$ cat config.mk
export PLATFORM = ihp-sg13g2
export DESIGN_NAME = alu_issue
export DESIGN_NICKNAME = d
export VERILOG_FILES = /design/src/rtl/alu_issue.sv
export SDC_FILE = /design/constraint.sdc
export NUM_CORES = 1
export LEC_CHECK = 0
export BUFFER_PORTS_ARGS = -buffer_cell sg13g2_buf_1
export CORE_MARGIN = 20
export CORE_UTILIZATION = 50
export DETAILED_ROUTE_END_ITERATION = 8
export PLACE_DENSITY = 0.77
export SKIP_CTS_REPAIR_TIMING = 1
export SYNTH_ARGS = -nofsm -noshare
export SYNTH_HDL_FRONTEND = slang
export SYNTH_SLANG_ARGS = --single-unit
$ cat constraint.sdc
create_clock -name clk -period 3.1 [get_ports clk]
set_clock_uncertainty 0.2 [all_clocks]
set_input_delay 0.465 -clock clk [delete_from_list [all_inputs] [get_ports clk]]
set_output_delay 0.465 -clock clk [all_outputs]
set_load 0.005 [all_outputs]
$ cat src/rtl/alu_issue.sv
// alu_issue: RV32I OP / OP-IMM decode-and-issue stage feeding the ALU.
// Decodes one instruction per input handshake into {A, B, ALU_Op, rd},
// buffers legal results in a small FIFO and flags illegal encodings.
module alu_issue #(
  parameter int DEPTH = 2  // FIFO entries, power of two, >= 2
) (
  input  logic        clk,
  input  logic        rst_n,
  input  logic        in_valid,
  output logic        in_ready,
  input  logic [31:0] in_instr,
  input  logic [31:0] in_rs1_val,
  input  logic [31:0] in_rs2_val,
  output logic        out_valid,
  input  logic        out_ready,
  output logic [31:0] out_a,
  output logic [31:0] out_b,
  output logic [3:0]  out_alu_op,
  output logic [4:0]  out_rd,
  output logic        illegal,
  output logic [31:0] illegal_instr
);

  // Pointer width relies on DEPTH being a power of two so pointers wrap
  // by plain binary overflow.
  localparam int PW = (DEPTH > 1) ? $clog2(DEPTH) : 1;
  localparam int CW = $clog2(DEPTH + 1);

  localparam logic [6:0] OPC_OP    = 7'b0110011;
  localparam logic [6:0] OPC_OPIMM = 7'b0010011;
  localparam logic [6:0] F7_ZERO   = 7'b0000000;
  localparam logic [6:0] F7_ALT    = 7'b0100000;

  typedef struct packed {
    logic [31:0] a;
    logic [31:0] b;
    logic [3:0]  op;
    logic [4:0]  rd;
  } entry_t;

  // Architectural state
  logic [CW-1:0] count_q, count_d;
  logic [PW-1:0] wr_ptr_q, wr_ptr_d;
  logic [PW-1:0] rd_ptr_q, rd_ptr_d;
  entry_t        mem_q [DEPTH];
  entry_t        mem_d [DEPTH];
  logic          illegal_q, illegal_d;
  logic [31:0]   illegal_instr_q, illegal_instr_d;

  // Decode results
  entry_t      dec_entry;
  logic        dec_legal;
  logic [6:0]  opcode;
  logic [2:0]  funct3;
  logic [6:0]  funct7;

  logic accept, push, pop;
  entry_t head;

  assign opcode = in_instr[6:0];
  assign funct3 = in_instr[14:12];
  assign funct7 = in_instr[31:25];

  // Decode the incoming word into ALU operands and a legality flag.
  always_comb begin
    dec_legal    = 1'b0;
    dec_entry    = '0;
    dec_entry.a  = in_rs1_val;
    dec_entry.rd = in_instr[11:7];
    case (opcode)
      OPC_OP: begin
        dec_entry.b  = in_rs2_val;
        dec_entry.op = {in_instr[30], funct3};
        // Only SUB and SRA use the alternate funct7.
        dec_legal = (funct7 == F7_ZERO) ||
                    ((funct7 == F7_ALT) && ((funct3 == 3'b000) || (funct3 == 3'b101)));
      end
      OPC_OPIMM: begin
        case (funct3)
          3'b001: begin
            dec_entry.b  = {27'd0, in_instr[24:20]};
            dec_entry.op = 4'b0001;
            dec_legal    = (funct7 == F7_ZERO);
          end
          3'b101: begin
            dec_entry.b  = {27'd0, in_instr[24:20]};
            dec_entry.op = {in_instr[30], 3'b101};
            dec_legal    = (funct7 == F7_ZERO) || (funct7 == F7_ALT);
          end
          default: begin
            // Immediate bit 30 is data here, so op bit 3 is forced low
            // and SUB can never be produced from OP-IMM.
            dec_entry.b  = {{20{in_instr[31]}}, in_instr[31:20]};
            dec_entry.op = {1'b0, funct3};
            dec_legal    = 1'b1;
          end
        endcase
      end
      default: dec_legal = 1'b0;
    endcase
  end

  // Handshakes: in_ready comes only from the registered count so a pop in
  // the same cycle cannot open a slot when full.
  assign in_ready  = (count_q < CW'(DEPTH));
  assign out_valid = (count_q != '0);
  assign accept    = in_valid && in_ready;
  assign push      = accept && dec_legal;
  assign pop       = out_valid && out_ready;

  // Next-state for FIFO occupancy, pointers and storage.
  always_comb begin
    count_d  = count_q;
    wr_ptr_d = wr_ptr_q;
    rd_ptr_d = rd_ptr_q;
    mem_d    = mem_q;
    if (push) begin
      mem_d[wr_ptr_q] = dec_entry;
      wr_ptr_d        = wr_ptr_q + PW'(1);
    end
    if (pop) begin
      rd_ptr_d = rd_ptr_q + PW'(1);
    end
    if (push && !pop) begin
      count_d = count_q + CW'(1);
    end else if (!push && pop) begin
      count_d = count_q - CW'(1);
    end
  end

  // Illegal reporting: one-cycle pulse per accepted illegal word, last word held.
  always_comb begin
    illegal_d       = accept && !dec_legal;
    illegal_instr_d = illegal_instr_q;
    if (accept && !dec_legal) begin
      illegal_instr_d = in_instr;
    end
  end

  // State registers; reset discards every buffered entry.
  always_ff @(posedge clk or negedge rst_n) begin
    if (!rst_n) begin
      count_q         <= '0;
      wr_ptr_q        <= '0;
      rd_ptr_q        <= '0;
      illegal_q       <= 1'b0;
      illegal_instr_q <= '0;
      for (int i = 0; i < DEPTH; i++) begin
        mem_q[i] <= '0;
      end
    end else begin
      count_q         <= count_d;
      wr_ptr_q        <= wr_ptr_d;
      rd_ptr_q        <= rd_ptr_d;
      illegal_q       <= illegal_d;
      illegal_instr_q <= illegal_instr_d;
      mem_q           <= mem_d;
    end
  end

  // Head fields are zeroed while empty so no stale entry is ever visible.
  always_comb begin
    head = out_valid ? mem_q[rd_ptr_q] : '0;
  end

  assign out_a         = head.a;
  assign out_b         = head.b;
  assign out_alu_op    = head.op;
  assign out_rd        = head.rd;
  assign illegal       = illegal_q;
  assign illegal_instr = illegal_instr_q;

endmodule

==> results of run 1 <==
flip-flops by register name, indices dropped and copies added (netlist names):
name and flops:
illegal_instr 32, count_q 2, illegal 1, wr_ptr_q 1, rd_ptr_q 1, mem_q 146
cells in the mapped netlist, drive strengths merged:
library cell  number
xnor2              4
nor2b              4
dfrbpq           183
nand4              2
nor2              17
buf               54
a21oi             80
inv                7
a21o              21
o21ai              1
mux2             178
nor4               2
nand2             77
nand2b            75
and3               3
nor3               2
and2               7
a22oi              7
and4               1
worst reg2reg max path: stages, from the launching register on:
cell      delay [ns]
dfrbpq_1        0.19
nor2b_1         0.12
nor2b_1         0.37
buf_1           0.25
buf_1           0.24
mux2_1          0.20
layer usage:
layer	vias to the layer above	track usage (%)	wire length, µm
Metal3	51	14.4	14400
Metal5	-	0	0
Metal4	0	0	270
Metal2	2785	20.5	16000
Metal1	3245	-	-
logic make-up after synthesis:
family | Yosys count | synth area share (%)
buffers and inverters | 61 | 6.74
flip-flops | 183 | 56.0
AND/OR/NAND/NOR | 190 | 9.95
multiplexers | 178 | 20.2
XOR/XNOR | 4 | 0.363
AO/OA/AOI/OAI | 109 | 6.73
per-stage QoR:
stage	worst slack (ns)	cells
2_1_floorplan	1.30	725
3_3_place_gp	0.711	978
3_5_place_dp	0.670	978
4_1_cts	0.732	1036
5_1_grt	0.633	1036
6_report	0.780	1036
worst paths after layout:
path                             from           endpoint  cells after the start
hold reg to reg              wr_ptr_q           wr_ptr_q                      1
setup reg to reg           count_q[1]  illegal_instr[25]                      5
setup / recovery           count_q[0]          out_a[10]                      6
max in group asynchronous       rst_n          mem_q[35]                      4
min in group asynchronous       rst_n         mem_q[125]                      1
hold / removal               in_valid         count_q[1]                      3
report_power, final:
group | total [mW] | switching (mW) | internal [mW]
logic | 0.697 | 0.374 | 0.323
clock network | 2.28 | 0.744 | 1.54
registers | 3.34 | 0.0378 | 3.30
total | 6.32 | 1.16 | 5.16
layout make-up:
cell class | count | area share [%]
Sequential cell | 183 | 47.8
Multi-Input combinational cell | 481 | 31.7
Timing Repair Buffer | 307 | 12.0
Clock buffer | 49 | 8.02
Clock inverter | 9 | 0.261
Inverter | 7 | 0.203
==> impl_metrics.tcl, run 1 <==
set metrics [dict create \
    outcome "complete, but fails checks" \
    violations "fanout limit" \
    hold_ws_ns 0.0816 \
    finalCritPeriodShare_pct 74.9 \
    antenna_cells 0 \
    track_usage_pct 8.58 \
    worstPathArrival_ns 1.66 \
    antenna_left 0 \
    io_pins 208 \
    grt_pass1_vias 6707 \
    port_buffers 207 \
    synth.net_count 825 \
    rows 46 \
    drv_fanout 1 \
    total_power_mw 6.32 \
    ir_drop_uv 2200 \
    setup-tns-final_ns 0 \
    antenna_found_initial 0 \
    leakage_nw 895 \
    tap_cells 0 \
    drt_iter0_drc 249 \
    layout_commonest_cell "buf_1" \
    required_ns 2.43 \
    reg2reg_slack_ns 1.41 \
    slew_violations 0 \
    wirelength_um 30700 \
    wire_per_inst_um 29.6 \
    hold_viol 0 \
    synthesis.area_um2 16000 \
    multi_input_area_um2 5960 \
    synth_top_area_share_pct 56.0 \
    yosysWarnings 1 \
    yosys.cell_types.count 25 \
    end_kind "primary output" \
    htreeDepth 5 \
    synth.avg_cell_area_um2 22.1 \
    place_congestion 0.568 \
    max-slew-margin-rel_pct 80.9 \
    cts_buffer_depth 3 \
    synth.yosys.seq_area_share_pct 56.0 \
    core-area_um2 31000 \
    cp_slowest_cell "nor2_1" \
    dieArea_um2 47900 \
    vias_per_cell 5.87 \
    crit_top_cell "buf_1" \
    clk_latency_ns 0.36 \
    stdcell_area_um2 18800 \
    clockRootBuffer "buf_8" \
    start_util_pct 51.5 \
    fin_util_pct 60.4 \
    tightestPinTransition_ns 0.480 \
    path_class "flip-flop to primary output" \
    setup_violations 0 \
    area_delta_synth_final_pct 17.3 \
    fp.dieH_um 219 \
    regArea_um2 8960 \
    drc 0 \
    synth_cells 725 \
    worstPathMaxFanout 8 \
    maxCapViolations 0 \
    fill_cells 1523 \
    grt_first_pass_wirelength_um 47200 \
    synth_top_cell_by_area "dfrbpq_1" \
    layout-drive-gt1-share_pct 6.18 \
    synth_seq_cells 183 \
    hold_class "primary input to flip-flop" \
    cp_num_buf_inv 4 \
    layout.nets 1129 \
    overflow 0 \
    cts_tree "done" \
    clk_pin_slew_worst_paths_ns 0.03 \
    grt_max_degree 17 \
    rsz0062_at_grt "false" \
    layout_common_cells "buf_1 (296), dfrbpq_1 (183), mux2_1 (178)" \
    netlist_top_cells_area "dfrbpq_1 (56%), mux2_1 (20%), a21oi_1 (4.5%)" \
    power.density_nw_per_um2 337 \
    fin_crit_ns 2.32 \
    maxClockFrequency_mhz 431 \
    crit_chain "nor2_1 -> buf_1 -> buf_1 -> buf_1 -> a21oi_1 -> buf_1" \
    cts_buffers 49 \
    clock-sinks 183 \
    start_kind "flip-flop" \
    drtPass1Iterations 4 \
    crit_family "buffers and inverters" \
    vias 6081 \
    place_area_um2 17200 \
    die_width_um 219 \
    hpwl_um 24200 \
    critical_path.max_stage_delay_ns 0.30 \
]
Power figures use the tool's default switching activity.
==> run 2: changes to the inputs <==
--- a/config.mk
+++ b/config.mk
@@ -5,6 +5,7 @@
 export SDC_FILE = /design/constraint.sdc
 export NUM_CORES = 1
 export LEC_CHECK = 0
+export ABC_AREA = 1
 export BUFFER_PORTS_ARGS = -buffer_cell sg13g2_buf_1
 export CORE_MARGIN = 20
 export CORE_UTILIZATION = 50
==> constraint.sdc (replaced) <==
create_clock -name clk -period 2.35 [get_ports clk]
set_clock_uncertainty 0.2 [all_clocks]
set_input_delay 0.3525 -clock clk [delete_from_list [all_inputs] [get_ports clk]]
set_output_delay 0.3525 -clock clk [all_outputs]
set_load 0.005 [all_outputs]
==> run 2 against run 1 <==
Against the previous run:
- the flow finishes with violations (hold timing, fanout limit)
- critical path depth increased by 1
- clock power increased by 32%
- power increased by 41%
- die area decreased by 0.64%
- sequential power increased by 31%
- utilization increased by 4.7 points
- clock-buffer cell count unchanged
- combinational power increased by 120%
- worst setup slack got worse by 0.51 ns
- register-to-register slack got worse by 0.56 ns
- area after synthesis decreased by 0.78%
- via count increased by 30%
- largest cell class unchanged
==> impl_metrics.tcl, run 2 <==
set metrics [dict create \
    outcome "complete, but fails checks" \
    antenna_found_initial 0 \
    vias 7892 \
    antenna_cells 0 \
    drv_fanout 1 \
    synth_seq_cells 183 \
    metal4_usage_pct 0 \
    grt_first_pass_wirelength_um 51200 \
    max-slew-margin-rel_pct 82.7 \
    cts_buffer_depth 3 \
    setup_violations 0 \
    wirelength_um 34400 \
    top_usage_layer "Metal2" \
    grt_max_degree 17 \
    yosys-top-cells-count "o21ai_1 (200), inv_1 (190), dfrbpq_1 (183)" \
    setup-tns-final_ns 0 \
    synth_ff_type "dfrbpq_1" \
    overflow 0 \
    finalCritPeriodShare_pct 88.4 \
    worstPathArrival_ns 1.52 \
    die_width_um 218 \
    place_congestion 0.585 \
    cts_tree "done" \
    fill_cells 1490 \
    drt_iter0_drc 394 \
    maxClockFrequency_mhz 481 \
    synth_cells 1022 \
    htreeDepth 5 \
    clk_pin_slew_worst_paths_ns 0.03 \
    fin_crit_ns 2.08 \
    clockRootBuffer "buf_8" \
    synth.avg_cell_area_um2 15.5 \
    power.density_nw_per_um2 443 \
    worstPathMaxFanout 8 \
    violations "hold timing, fanout limit" \
    hold_ws_ns -0.00380 \
    start_kind "flip-flop" \
    slew_violations 0 \
    max_flop_register "mem_q" \
    layout-drive-gt1-share_pct 5.44 \
    synthMostInstantiatedCell "o21ai_1" \
    layout_common_cells "buf_1 (333), o21ai_1 (200), inv_1 (199)" \
    rows 46 \
    synth.yosys.seq_area_share_pct 56.5 \
    ir_drop_uv 6130 \
    largest_reg_flops 146 \
    grtUsagemetal3_pct 14.4 \
    required_ns 1.80 \
    grt_pass1_vias 7697 \
    layout.nets 1509 \
    hpwl_um 26100 \
    synth_top_cell_by_area "dfrbpq_1" \
    tightestPinTransition_ns 0.433 \
    path_class "flip-flop to primary output" \
    start_util_pct 51.4 \
    yosys.cell_types.count 23 \
    port_buffers 207 \
    end_kind "primary output" \
    tap_cells 0 \
    clk_latency_ns 0.37 \
    netlist_top_cells_area "dfrbpq_1 (56%), o21ai_1 (11%), a21oi_1 (8.5%)" \
    hold_viol 2 \
    io_pins 208 \
    dieArea_um2 47600 \
    total_power_mw 8.91 \
    drtPass1Iterations 5 \
    fp.dieH_um 218 \
    synth_top_area_share_pct 56.5 \
    core-area_um2 30900 \
    leakage_nw 824 \
    vias_per_cell 5.57 \
    drc 0 \
    synth.net_count 1122 \
    cts_buffers 49 \
    yosysWarnings 1 \
    hold_class "primary input to flip-flop" \
    layout_commonest_cell "buf_1" \
    grt_use_metal2_pct 23.2 \
    synthesis.area_um2 15900 \
    wire_per_inst_um 24.3 \
    area_delta_synth_final_pct 26.7 \
    track_usage_pct 9.16 \
    maxCapViolations 0 \
    clock-sinks 183 \
    antenna_left 0 \
    rsz0062_at_grt "false" \
]
## run 2: final cells by class
| class | count | area (µm²) | area share (%) |
|---|---|---|---|
| clock inverter | 9 | 49.0 | 0.244 |
| clock buffer | 49 | 1500 | 7.48 |
| inverter | 192 | 1050 | 5.21 |
| sequential | 183 | 8960 | 44.6 |
| timing repair buffer | 405 | 3520 | 17.5 |
| multi-input combinational | 578 | 5030 | 25.0 |
## run 2: critical path, stage by stage, from the launching register on
cell,delay [ns]
dfrbpq_1,0.21
nor2_1,0.05
inv_1,0.16
buf_1,0.22
buf_1,0.21
o21ai_1,0.09
a21oi_1,0.10
buf_1,0.10
## run 2: cells by family after synthesis
| group | share of synthesized area, % |
|---|---|
| flops | 56.5 |
| buf+inv | 11.8 |
| mux | 1.26 |
| xor+xnor | 0.183 |
| compound gates | 20.1 |
| simple gates | 10.2 |
## run 2: worst paths after layout
kind | slack, ns | depth (start not counted) | end | from
setup / recovery | 0.27 | 7 | out_b[23] | count_q[1]
hold / removal | -0.004 | 3 | mem_q[121] | in_rs1_val[7]
setup reg to reg | 0.85 | 7 | mem_q[104] | count_q[1]
hold reg to reg | 0.08 | 2 | illegal_instr[10] | illegal_instr[10]
max in group asynchronous | 1.11 | 4 | illegal_instr[18] | rst_n
min in group asynchronous | 0.30 | 2 | mem_q[81] | rst_n
## run 2: report_power, final
| group | switching (mW) | internal [mW] | total [mW] |
|---|---|---|---|
| logic | 0.950 | 0.583 | 1.53 |
| clock network | 0.970 | 2.03 | 3.00 |
| registers | 0.0737 | 4.30 | 4.37 |
| total | 1.99 | 6.91 | 8.91 |
## run 2: routing by layer
metal,up-vias,routed length [µm]
Metal5,-,33
Metal3,187,14900
Metal4,3,1060
Metal1,4167,-
Metal2,3535,18500
## run 2: metrics by stage
| step | instances | util (%) | worst slack [ns] | instance area [µm²] |
|---|---|---|---|---|
| final | 1416 | 65.1 | 0.273 | 20100 |
| after global routing | 1416 | 65.1 | 0.123 | 20100 |
| after CTS | 1360 | 62.2 | 0.248 | 19200 |
| after detailed placement | 1302 | 57.1 | 0.388 | 17600 |
| after global placement | 1302 | 57.1 | 0.428 | 17600 |
| after floorplan | 1022 | - | 0.872 | 15900 |
